===== src/rtl/adc_capture_streamer_if.sv =====
// UART byte link and ADC control/data pins seen by adc_capture_streamer.
// The master modport is the streamer side and the slave modport is the pad/UART side.
interface adc_capture_streamer_if #(
  parameter int unsigned NUM_bit = 6,
  parameter int unsigned NUM_CH  = 2
);
  logic [7:0]                uart_rdata;
  logic                      uart_vld;
  logic [7:0]                uart_wdata;
  logic                      uart_wreq;
  logic                      uart_rdy;
  logic                      adc_ack;
  logic [NUM_CH*NUM_bit-1:0] adc_dout;
  logic                      adc_rstn;
  logic                      adc_calib_ena;
  logic                      adc_ena;

  modport master (
    input  uart_rdata, uart_vld, uart_rdy, adc_ack, adc_dout,
    output uart_wdata, uart_wreq, adc_rstn, adc_calib_ena, adc_ena
  );

  modport slave (
    output uart_rdata, uart_vld, uart_rdy, adc_ack, adc_dout,
    input  uart_wdata, uart_wreq, adc_rstn, adc_calib_ena, adc_ena
  );
endinterface


===== src/rtl/adc_capture_streamer.sv =====
// Command-driven ADC reset/calibrate/sample sequencer with a frame FIFO that streams
// captured frames to the UART transmitter one channel byte at a time.
module adc_capture_streamer #(
  parameter int unsigned NUM_bit         = 6,
  parameter int unsigned NUM_CH          = 2,
  parameter int unsigned NUM_Sampled     = 102400,
  parameter int unsigned NUM_Calibration = 1000,
  parameter int unsigned FIFO_DEPTH      = 16,
  parameter int unsigned RST_CYCLES      = 16,
  parameter logic [7:0]  CMD_START       = 8'h53,
  parameter logic [7:0]  CMD_CALIB       = 8'h43,
  parameter logic [7:0]  CMD_ABORT       = 8'h58
) (
  input  logic                             clk,
  input  logic                             rst,
  adc_capture_streamer_if.master           bus,
  output logic [2:0]                       state,
  output logic [$clog2(NUM_Sampled+1)-1:0] cnt_sampled,
  output logic                             overflow
);
  localparam int unsigned DW = NUM_CH * NUM_bit;
  localparam int unsigned CW = $clog2(NUM_Sampled + 1);
  localparam int unsigned AW = $clog2(FIFO_DEPTH);
  localparam int unsigned RW = $clog2(NUM_CH + 1);
  localparam int unsigned TW = $clog2(RST_CYCLES + 1);

  typedef enum logic [2:0] {
    StIdle   = 3'd0,
    StArst   = 3'd1,
    StCalib  = 3'd2,
    StSample = 3'd3,
    StDrain  = 3'd4
  } state_e;

  state_e        state_q, state_d;
  logic          mode_calib_q, mode_calib_d;
  logic [TW-1:0] arst_cnt_q, arst_cnt_d;
  logic [CW-1:0] cnt_q, cnt_d, cnt_inc;
  logic          overflow_q, overflow_d;
  logic [AW:0]   wr_ptr_q, wr_ptr_d, rd_ptr_q, rd_ptr_d;
  logic [DW-1:0] mem_q [FIFO_DEPTH];
  logic [DW-1:0] frame_q, frame_d;
  logic [RW-1:0] rem_q, rem_d;
  logic          hold_q, hold_d, seen_low_q, seen_low_d;
  logic [1:0]    hi_cnt_q, hi_cnt_d;

  logic       cmd_start, cmd_calib, abort;
  logic       fifo_empty, fifo_full, push, pop;
  logic       ser_busy, guard_ok, send, arst_done;
  logic [7:0] cur_byte;

  assign cmd_start  = bus.uart_vld && (bus.uart_rdata == CMD_START);
  assign cmd_calib  = bus.uart_vld && (bus.uart_rdata == CMD_CALIB);
  assign abort      = bus.uart_vld && (bus.uart_rdata == CMD_ABORT) && (state_q != StIdle);
  assign cnt_inc    = (&cnt_q) ? cnt_q : cnt_q + 1'b1;
  assign arst_done  = (arst_cnt_q == TW'(RST_CYCLES - 1));
  assign fifo_empty = (wr_ptr_q == rd_ptr_q);
  assign fifo_full  = (wr_ptr_q[AW] != rd_ptr_q[AW]) && (wr_ptr_q[AW-1:0] == rd_ptr_q[AW-1:0]);
  assign push       = (state_q == StSample) && bus.adc_ack && !fifo_full && !abort;
  assign ser_busy   = (rem_q != '0);
  // Frames stay queued while the transmitter is busy so a stalled UART backs up the FIFO.
  assign pop        = !ser_busy && !fifo_empty && bus.uart_rdy && !abort;
  assign guard_ok   = !hold_q || (bus.uart_rdy && (seen_low_q || (hi_cnt_q == 2'd2)));
  assign send       = ser_busy && bus.uart_rdy && guard_ok && !abort;

  always_comb begin
    cur_byte = '0;
    cur_byte[NUM_bit-1:0] = frame_q[NUM_bit-1:0];
  end

  // State register
  always_ff @(posedge clk or posedge rst) begin
    if (rst) state_q <= StIdle;
    else     state_q <= state_d;
  end

  // Next-state logic
  always_comb begin
    state_d = state_q;
    case (state_q)
      StIdle:   if (cmd_start || cmd_calib) state_d = StArst;
      StArst:   if (arst_done) state_d = mode_calib_q ? StCalib : StSample;
      StCalib:  if (bus.adc_ack && (cnt_inc == CW'(NUM_Calibration))) state_d = StIdle;
      StSample: if (bus.adc_ack && (cnt_inc == CW'(NUM_Sampled))) state_d = StDrain;
      StDrain:  if (fifo_empty && !ser_busy) state_d = StIdle;
      default:  state_d = StIdle;
    endcase
    if (abort) state_d = StIdle;
  end

  // Outputs
  always_comb begin
    state             = state_q;
    bus.adc_rstn      = (state_q != StArst);
    bus.adc_calib_ena = (state_q == StCalib);
    bus.adc_ena       = (state_q == StSample);
    bus.uart_wreq     = send;
    bus.uart_wdata    = send ? cur_byte : 8'h00;
    cnt_sampled       = cnt_q;
    overflow          = overflow_q;
  end

  // Counters, FIFO pointers, serialiser and transmit spacing guard
  always_comb begin
    mode_calib_d = mode_calib_q;
    arst_cnt_d   = arst_cnt_q;
    cnt_d        = cnt_q;
    overflow_d   = overflow_q;
    wr_ptr_d     = wr_ptr_q;
    rd_ptr_d     = rd_ptr_q;
    frame_d      = frame_q;
    rem_d        = rem_q;
    hold_d       = hold_q;
    seen_low_d   = seen_low_q;
    hi_cnt_d     = hi_cnt_q;

    if (state_q == StIdle) begin
      arst_cnt_d = '0;
      if (cmd_calib) begin
        mode_calib_d = 1'b1;
        cnt_d        = '0;
      end else if (cmd_start) begin
        mode_calib_d = 1'b0;
        cnt_d        = '0;
        overflow_d   = 1'b0;
      end
    end
    if ((state_q == StArst) && !arst_done) arst_cnt_d = arst_cnt_q + 1'b1;
    if ((state_q == StCalib) && bus.adc_ack) begin
      cnt_d = (cnt_inc == CW'(NUM_Calibration)) ? '0 : cnt_inc;
    end
    if ((state_q == StSample) && bus.adc_ack) begin
      cnt_d = cnt_inc;
      if (fifo_full) overflow_d = 1'b1;
    end

    if (push) wr_ptr_d = wr_ptr_q + 1'b1;
    if (pop) begin
      frame_d  = mem_q[rd_ptr_q[AW-1:0]];
      rem_d    = RW'(NUM_CH);
      rd_ptr_d = rd_ptr_q + 1'b1;
    end
    if (send) begin
      frame_d = frame_q >> NUM_bit;
      rem_d   = rem_q - 1'b1;
    end

    // The guard survives an abort so a byte already handed over is not stepped on.
    if (send) begin
      hold_d     = 1'b1;
      seen_low_d = 1'b0;
      hi_cnt_d   = '0;
    end else if (hold_q) begin
      if (bus.uart_rdy && (seen_low_q || (hi_cnt_q == 2'd2))) hold_d = 1'b0;
      else if (!bus.uart_rdy) seen_low_d = 1'b1;
      else hi_cnt_d = hi_cnt_q + 1'b1;
    end

    if (abort) begin
      cnt_d      = cnt_q;
      overflow_d = overflow_q;
      rd_ptr_d   = wr_ptr_q;
      rem_d      = '0;
    end
  end

  always_ff @(posedge clk or posedge rst) begin
    if (rst) begin
      mode_calib_q <= 1'b0;
      arst_cnt_q   <= '0;
      cnt_q        <= '0;
      overflow_q   <= 1'b0;
      wr_ptr_q     <= '0;
      rd_ptr_q     <= '0;
      frame_q      <= '0;
      rem_q        <= '0;
      hold_q       <= 1'b0;
      seen_low_q   <= 1'b0;
      hi_cnt_q     <= '0;
    end else begin
      mode_calib_q <= mode_calib_d;
      arst_cnt_q   <= arst_cnt_d;
      cnt_q        <= cnt_d;
      overflow_q   <= overflow_d;
      wr_ptr_q     <= wr_ptr_d;
      rd_ptr_q     <= rd_ptr_d;
      frame_q      <= frame_d;
      rem_q        <= rem_d;
      hold_q       <= hold_d;
      seen_low_q   <= seen_low_d;
      hi_cnt_q     <= hi_cnt_d;
    end
  end

  always_ff @(posedge clk) begin
    if (push) mem_q[wr_ptr_q[AW-1:0]] <= bus.adc_dout;
  end
endmodule


===== src/flat_wrapper.sv =====
// flat-port wrapper written by rule: the top's interface ports become plain ports
module adc_capture_streamer_flat 
#(
  parameter int unsigned NUM_bit         = 6,
  parameter int unsigned NUM_CH          = 2,
  parameter int unsigned NUM_Sampled     = 102400,
  parameter int unsigned NUM_Calibration = 1000,
  parameter int unsigned FIFO_DEPTH      = 16,
  parameter int unsigned RST_CYCLES      = 16,
  parameter logic [7:0]  CMD_START       = 8'h53,
  parameter logic [7:0]  CMD_CALIB       = 8'h43,
  parameter logic [7:0]  CMD_ABORT       = 8'h58
)
  (clk, rst, state, cnt_sampled, overflow, bus_uart_rdata, bus_uart_vld, bus_uart_rdy, bus_adc_ack, bus_adc_dout, bus_uart_wdata, bus_uart_wreq, bus_adc_rstn, bus_adc_calib_ena, bus_adc_ena);
  adc_capture_streamer_if #(.NUM_bit(NUM_bit), .NUM_CH(NUM_CH)) bus_i ();
  input  logic clk;
  input  logic rst;
  output logic [2:0] state;
  output logic [$clog2(NUM_Sampled+1)-1:0] cnt_sampled;
  output logic overflow;
  input wire logic [$bits(bus_i.uart_rdata)-1:0] bus_uart_rdata;
  input wire logic [$bits(bus_i.uart_vld)-1:0] bus_uart_vld;
  input wire logic [$bits(bus_i.uart_rdy)-1:0] bus_uart_rdy;
  input wire logic [$bits(bus_i.adc_ack)-1:0] bus_adc_ack;
  input wire logic [$bits(bus_i.adc_dout)-1:0] bus_adc_dout;
  output wire logic [$bits(bus_i.uart_wdata)-1:0] bus_uart_wdata;
  output wire logic [$bits(bus_i.uart_wreq)-1:0] bus_uart_wreq;
  output wire logic [$bits(bus_i.adc_rstn)-1:0] bus_adc_rstn;
  output wire logic [$bits(bus_i.adc_calib_ena)-1:0] bus_adc_calib_ena;
  output wire logic [$bits(bus_i.adc_ena)-1:0] bus_adc_ena;
  assign bus_i.uart_rdata = bus_uart_rdata;
  assign bus_i.uart_vld = bus_uart_vld;
  assign bus_i.uart_rdy = bus_uart_rdy;
  assign bus_i.adc_ack = bus_adc_ack;
  assign bus_i.adc_dout = bus_adc_dout;
  assign bus_uart_wdata = bus_i.uart_wdata;
  assign bus_uart_wreq = bus_i.uart_wreq;
  assign bus_adc_rstn = bus_i.adc_rstn;
  assign bus_adc_calib_ena = bus_i.adc_calib_ena;
  assign bus_adc_ena = bus_i.adc_ena;
  adc_capture_streamer #(.NUM_bit(NUM_bit), .NUM_CH(NUM_CH), .NUM_Sampled(NUM_Sampled), .NUM_Calibration(NUM_Calibration), .FIFO_DEPTH(FIFO_DEPTH), .RST_CYCLES(RST_CYCLES), .CMD_START(CMD_START), .CMD_CALIB(CMD_CALIB), .CMD_ABORT(CMD_ABORT)) u_core (.clk(clk), .rst(rst), .bus(bus_i), .state(state), .cnt_sampled(cnt_sampled), .overflow(overflow));
endmodule

===== config.mk =====
export PLATFORM = ihp-sg13g2
export DESIGN_NAME = adc_capture_streamer_flat
export DESIGN_NICKNAME = d
export VERILOG_FILES = /design/src/rtl/adc_capture_streamer_if.sv /design/src/rtl/adc_capture_streamer.sv /design/src/flat_wrapper.sv
export SDC_FILE = /design/constraint.sdc
export NUM_CORES = 1
export LEC_CHECK = 0
export BUFFER_PORTS_ARGS = -buffer_cell sg13g2_buf_4
export CAP_MARGIN = 10
export CORE_MARGIN = 20
export CORE_UTILIZATION = 40
export DETAILED_ROUTE_END_ITERATION = 8
export GPL_TIMING_DRIVEN = 0
export SLEW_MARGIN = 0
export SYNTH_ARGS = -nofsm -noshare
export SYNTH_HDL_FRONTEND = slang
export SYNTH_SLANG_ARGS = --single-unit

===== constraint.sdc =====
create_clock -name clk -period 2.34 [get_ports clk]
set_input_delay 0.117 -clock clk [delete_from_list [all_inputs] [get_ports clk]]
set_output_delay 0.117 -clock clk [all_outputs]
set_load 0.02 [all_outputs]

==> impl_metrics.csv <==
group,metric,value,unit
status,status,"finished clean",
route,drcViolationCount,0,
logic_synthesis,synth_cell_types,39,
clock_tree,clock_sinks,247,
setup_path,critPathLaunchType,"flop",
pwr,sw_frac_of_total,23.0,%
cells_and_area,area_delta_synth_final,19.0,%
die,die_x,275,um
sta,tightest_slew,544,ps
run,maxCapViolCount,0,
die,ios,58,
die,initial_core_util,40.8,%
logic_synthesis,avgSynthCellArea,24.0,sq um
sta,maxSlewViolCount,0,
pwr,max-vdd-ir-drop,6.13,mV
clock_tree,numCtsBuffers,40,
die,core,54000,sq um
global_routing,grt_start_max_net_pins,9,
setup_path,critPathSlowestCell,"buf_1",
pwr,powerDensity,629,nW/um^2
global_routing,antenna_found_initial,0,
route,first_pass_iters,4,
clock_tree,clkSlewWorstSetupHoldPaths,30,ps
logic_synthesis,yosysSeqAreaShare,55.0,%
route,drt_iter0_drc,332,
die,die_area,75400,sq um
clock_tree,cts_tree,"built",
setup_path,critPathMaxFanout,8,
cells_and_area,diodes,0,
die,rows,61,
sta,setup_violations,0,
placed_design,pre_cts_ws,-3.80,ps
placed_design,placed_cells,1216,
worst_hold_path,hold_path.class,"in2reg",
setup_path,cp_top_family,"buffers and inverters",
pwr,power_switching,3790,uW
route,detail-route-antenna-nets,0,
sta,rsz0062_at_grt,"false",
global_routing,grt_pass1_wl,65000,um
global_routing,grt_pass1_vias,8394,
placed_design,io_buffers,43,
logic_synthesis,synthCells,917,
setup_path,cp_common_cell,"buf_1",
pwr,comb_power_share,27.2,%
cells_and_area,drive_above_1_share,12.1,%
sta,fin_ws,197,ps
sta,fmax,0.467,GHz
route,vias_per_cell,6.22,
die,taps,0,
logic_synthesis,ys_warn_count,1,
global_routing,grt_overflow,0,
sta,finClkSkew,11.8,ps
global_routing,grtUsageTotal,7.61,%
cells_and_area,layout_common_cells,"dfrbpq_1, mux2_1, tiehi",
pwr,p_int,12700,uW
sta,fin_crit,2140,ps
sta,hold_viol,0,
sta,fin_crit_sh,91.6,%
setup_path,required,2510,ps
pwr,clkPwrFrac,21.5,%
sta,slew_headroom,78.3,%
placed_design,place_congestion,0.533,
placed_design,dpl.hpwl,32300,um
setup_path,crit_arrival,2310,ps
clock_tree,postCtsSetupRepairBufs,0,
setup_path,crit_chain,"buf_8, buf_1, buf_2, buf_1, buf_1, buf_2, mux4_1, inv_1, o21ai_1",
cells_and_area,fin_cells,1259,
pwr,power_frac_seq,51.3,%
route,wl_per_cell,34.8,um
route,finalWirelength,43800,um
logic_synthesis,synth_seq_cells,247,
clock_tree,clkLatencyLatePin,300,ps
clock_tree,htreeDepth,3,
sta,fanout_violations,0,
setup_path,critPathBufInv,7,
cells_and_area,nNetsFinal,1284,
setup_path,worstSetupPathType,"reg2reg",
setup_path,worst_setup_path_end_kind,"flop",
cells_and_area,final_common_cell,"dfrbpq_1",
die,die_height,275,um
logic_synthesis,ys.flop_type,"dfrbpq_1",
setup_path,max_stage_delay,360,ps
clock_tree,clock_path_buffers,3,
logic_synthesis,netlist_area,22000,sq um
sta,fin_tns_setup,0,ps
clock_tree,clockRootBuffer,"buf_8",
pwr,power.leakage,1.92,uW
route,routed-via-count,7827,
==> power groups by stage <==
stage / registers, uW / logic, uW / clock network (uW)
floorplan: 8340 / 3340 / 0
global placement: 8480 / 4330 / 0
detailed placement: 8510 / 4480 / 0
CTS: 8470 / 4510 / 3550
global route: 8580 / 4830 / 3700
finish: 8460 / 4490 / 3540
==> logic make-up (layout without fill, tap and decap cells) <==
logic type	count (synthesis)	after routing	share of synthesized area, %
compound gates	73	73	3.20
xor+xnor	15	15	0.989
flops	247	247	55.0
simple gates	200	200	9.08
mux	258	258	26.3
buf+inv	122	272	5.45
other cells	2	194	0.0659
==> cell usage after synthesis (6+ instances only) <==
library cell  count  share of area (%)
nor3_1           10               0.41
and2_1           19               0.78
nand3_1          27                1.1
mux2_1          203                 17
a22oi_1          12               0.59
nand2b_1         12               0.49
buf_1            55                1.8
and4_1            7               0.46
buf_2             8               0.33
mux4_1           55                9.5
o21ai_1          37                1.5
buf_4            13               0.86
inv_1            31               0.77
nand2_1          36                1.2
xor2_1           10               0.66
nor3_2           14                1.0
a21oi_1          20               0.82
dfrbpq_1        247                 55
nor4_2            6               0.59
or2_1             7               0.29
nand4_1          17               0.84
buf_8            13                1.4
nor2_1           24               0.79
==> worst paths after layout <==
| path | from | slack (ps) | depth (start not counted) | to |
|---|---|---|---|---|
| max | u_core.rd_ptr_q[2]$_DFFE_PP0P_ | 200 | 9 | u_core.frame_q[7]$_DFFE_PP0P_ |
| min | bus_uart_rdy | 30 | 3 | u_core.hi_cnt_q[1]$_DFFE_PP0P_ |
| max reg2reg | u_core.rd_ptr_q[2]$_DFFE_PP0P_ | 200 | 9 | u_core.frame_q[7]$_DFFE_PP0P_ |
| min reg2reg | u_core.frame_q[8]$_DFFE_PP0P_ | 290 | 2 | u_core.frame_q[8]$_DFFE_PP0P_ |
| max in group asynchronous | rst | 1500 | 5 | u_core.rd_ptr_q[3]$_DFFE_PP0P_ |
| min in group asynchronous | rst | 210 | 3 | u_core.state[2]$_DFFE_PP0P_ |
==> metal layers <==
layer | up-vias | wire length, um | track usage (%)
Metal1 | 4060 | - | -
Metal2 | 3680 | 22600 | 18.1
Metal3 | 83 | 20600 | 12.8
Metal4 | 4 | 556 | 0.0908
Metal5 | - | 5 | 0
==> state kept, by name (all words and copies together), names as in the netlist <==
register and cells:
u_core.mem_q 192, u_core.cnt_sampled 17, u_core.frame_q 12, u_core.arst_cnt_q 5
u_core.rd_ptr_q 5, u_core.wr_ptr_q 5, u_core.state 3, u_core.hi_cnt_q 2
u_core.rem_q 2, u_core.hold_q 1, u_core.mode_calib_q 1, u_core.overflow 1
u_core.seen_low_q 1
==> through the flow <==
stage	utilization (%)	total power, uW	hold WS, ps	area (sq um)
6_report	48.5	16500	26.5	26200
3_5_place_dp	45.4	13000	282	24500
5_1_grt	48.5	17100	6.58	26200
3_3_place_gp	44.5	12800	278	24000
2_1_floorplan	-	11700	222	23400
4_1_cts	48.5	16500	2.40	26200
==> area by class of cell <==
type / count / area [sq um]
Fill cell: 2942 / 27800
Sequential cell: 247 / 12100
Multi-Input combinational cell: 546 / 8710
Clock buffer: 41 / 1660
Tie cell: 194 / 1410
Timing Repair Buffer: 108 / 1120
Buffer: 90 / 1010
Inverter: 32 / 187
Clock inverter: 1 / 5.44
==> repair_timing <==
action / in CTS / in global routing
gates cloned: 0 / 0
endpoints found under the setup margin: 2 / 49
resized for setup: 1 / 7
pin swaps: 0 / 0
hold buffers: 1 / 0
hold endpoints to repair: 1 / 0
==> worst min-delay path: stages <==
cell     delay [ps]
buf_4            70
nand3_1          40
o21ai_1          50
Power figures use the tool's default switching activity.
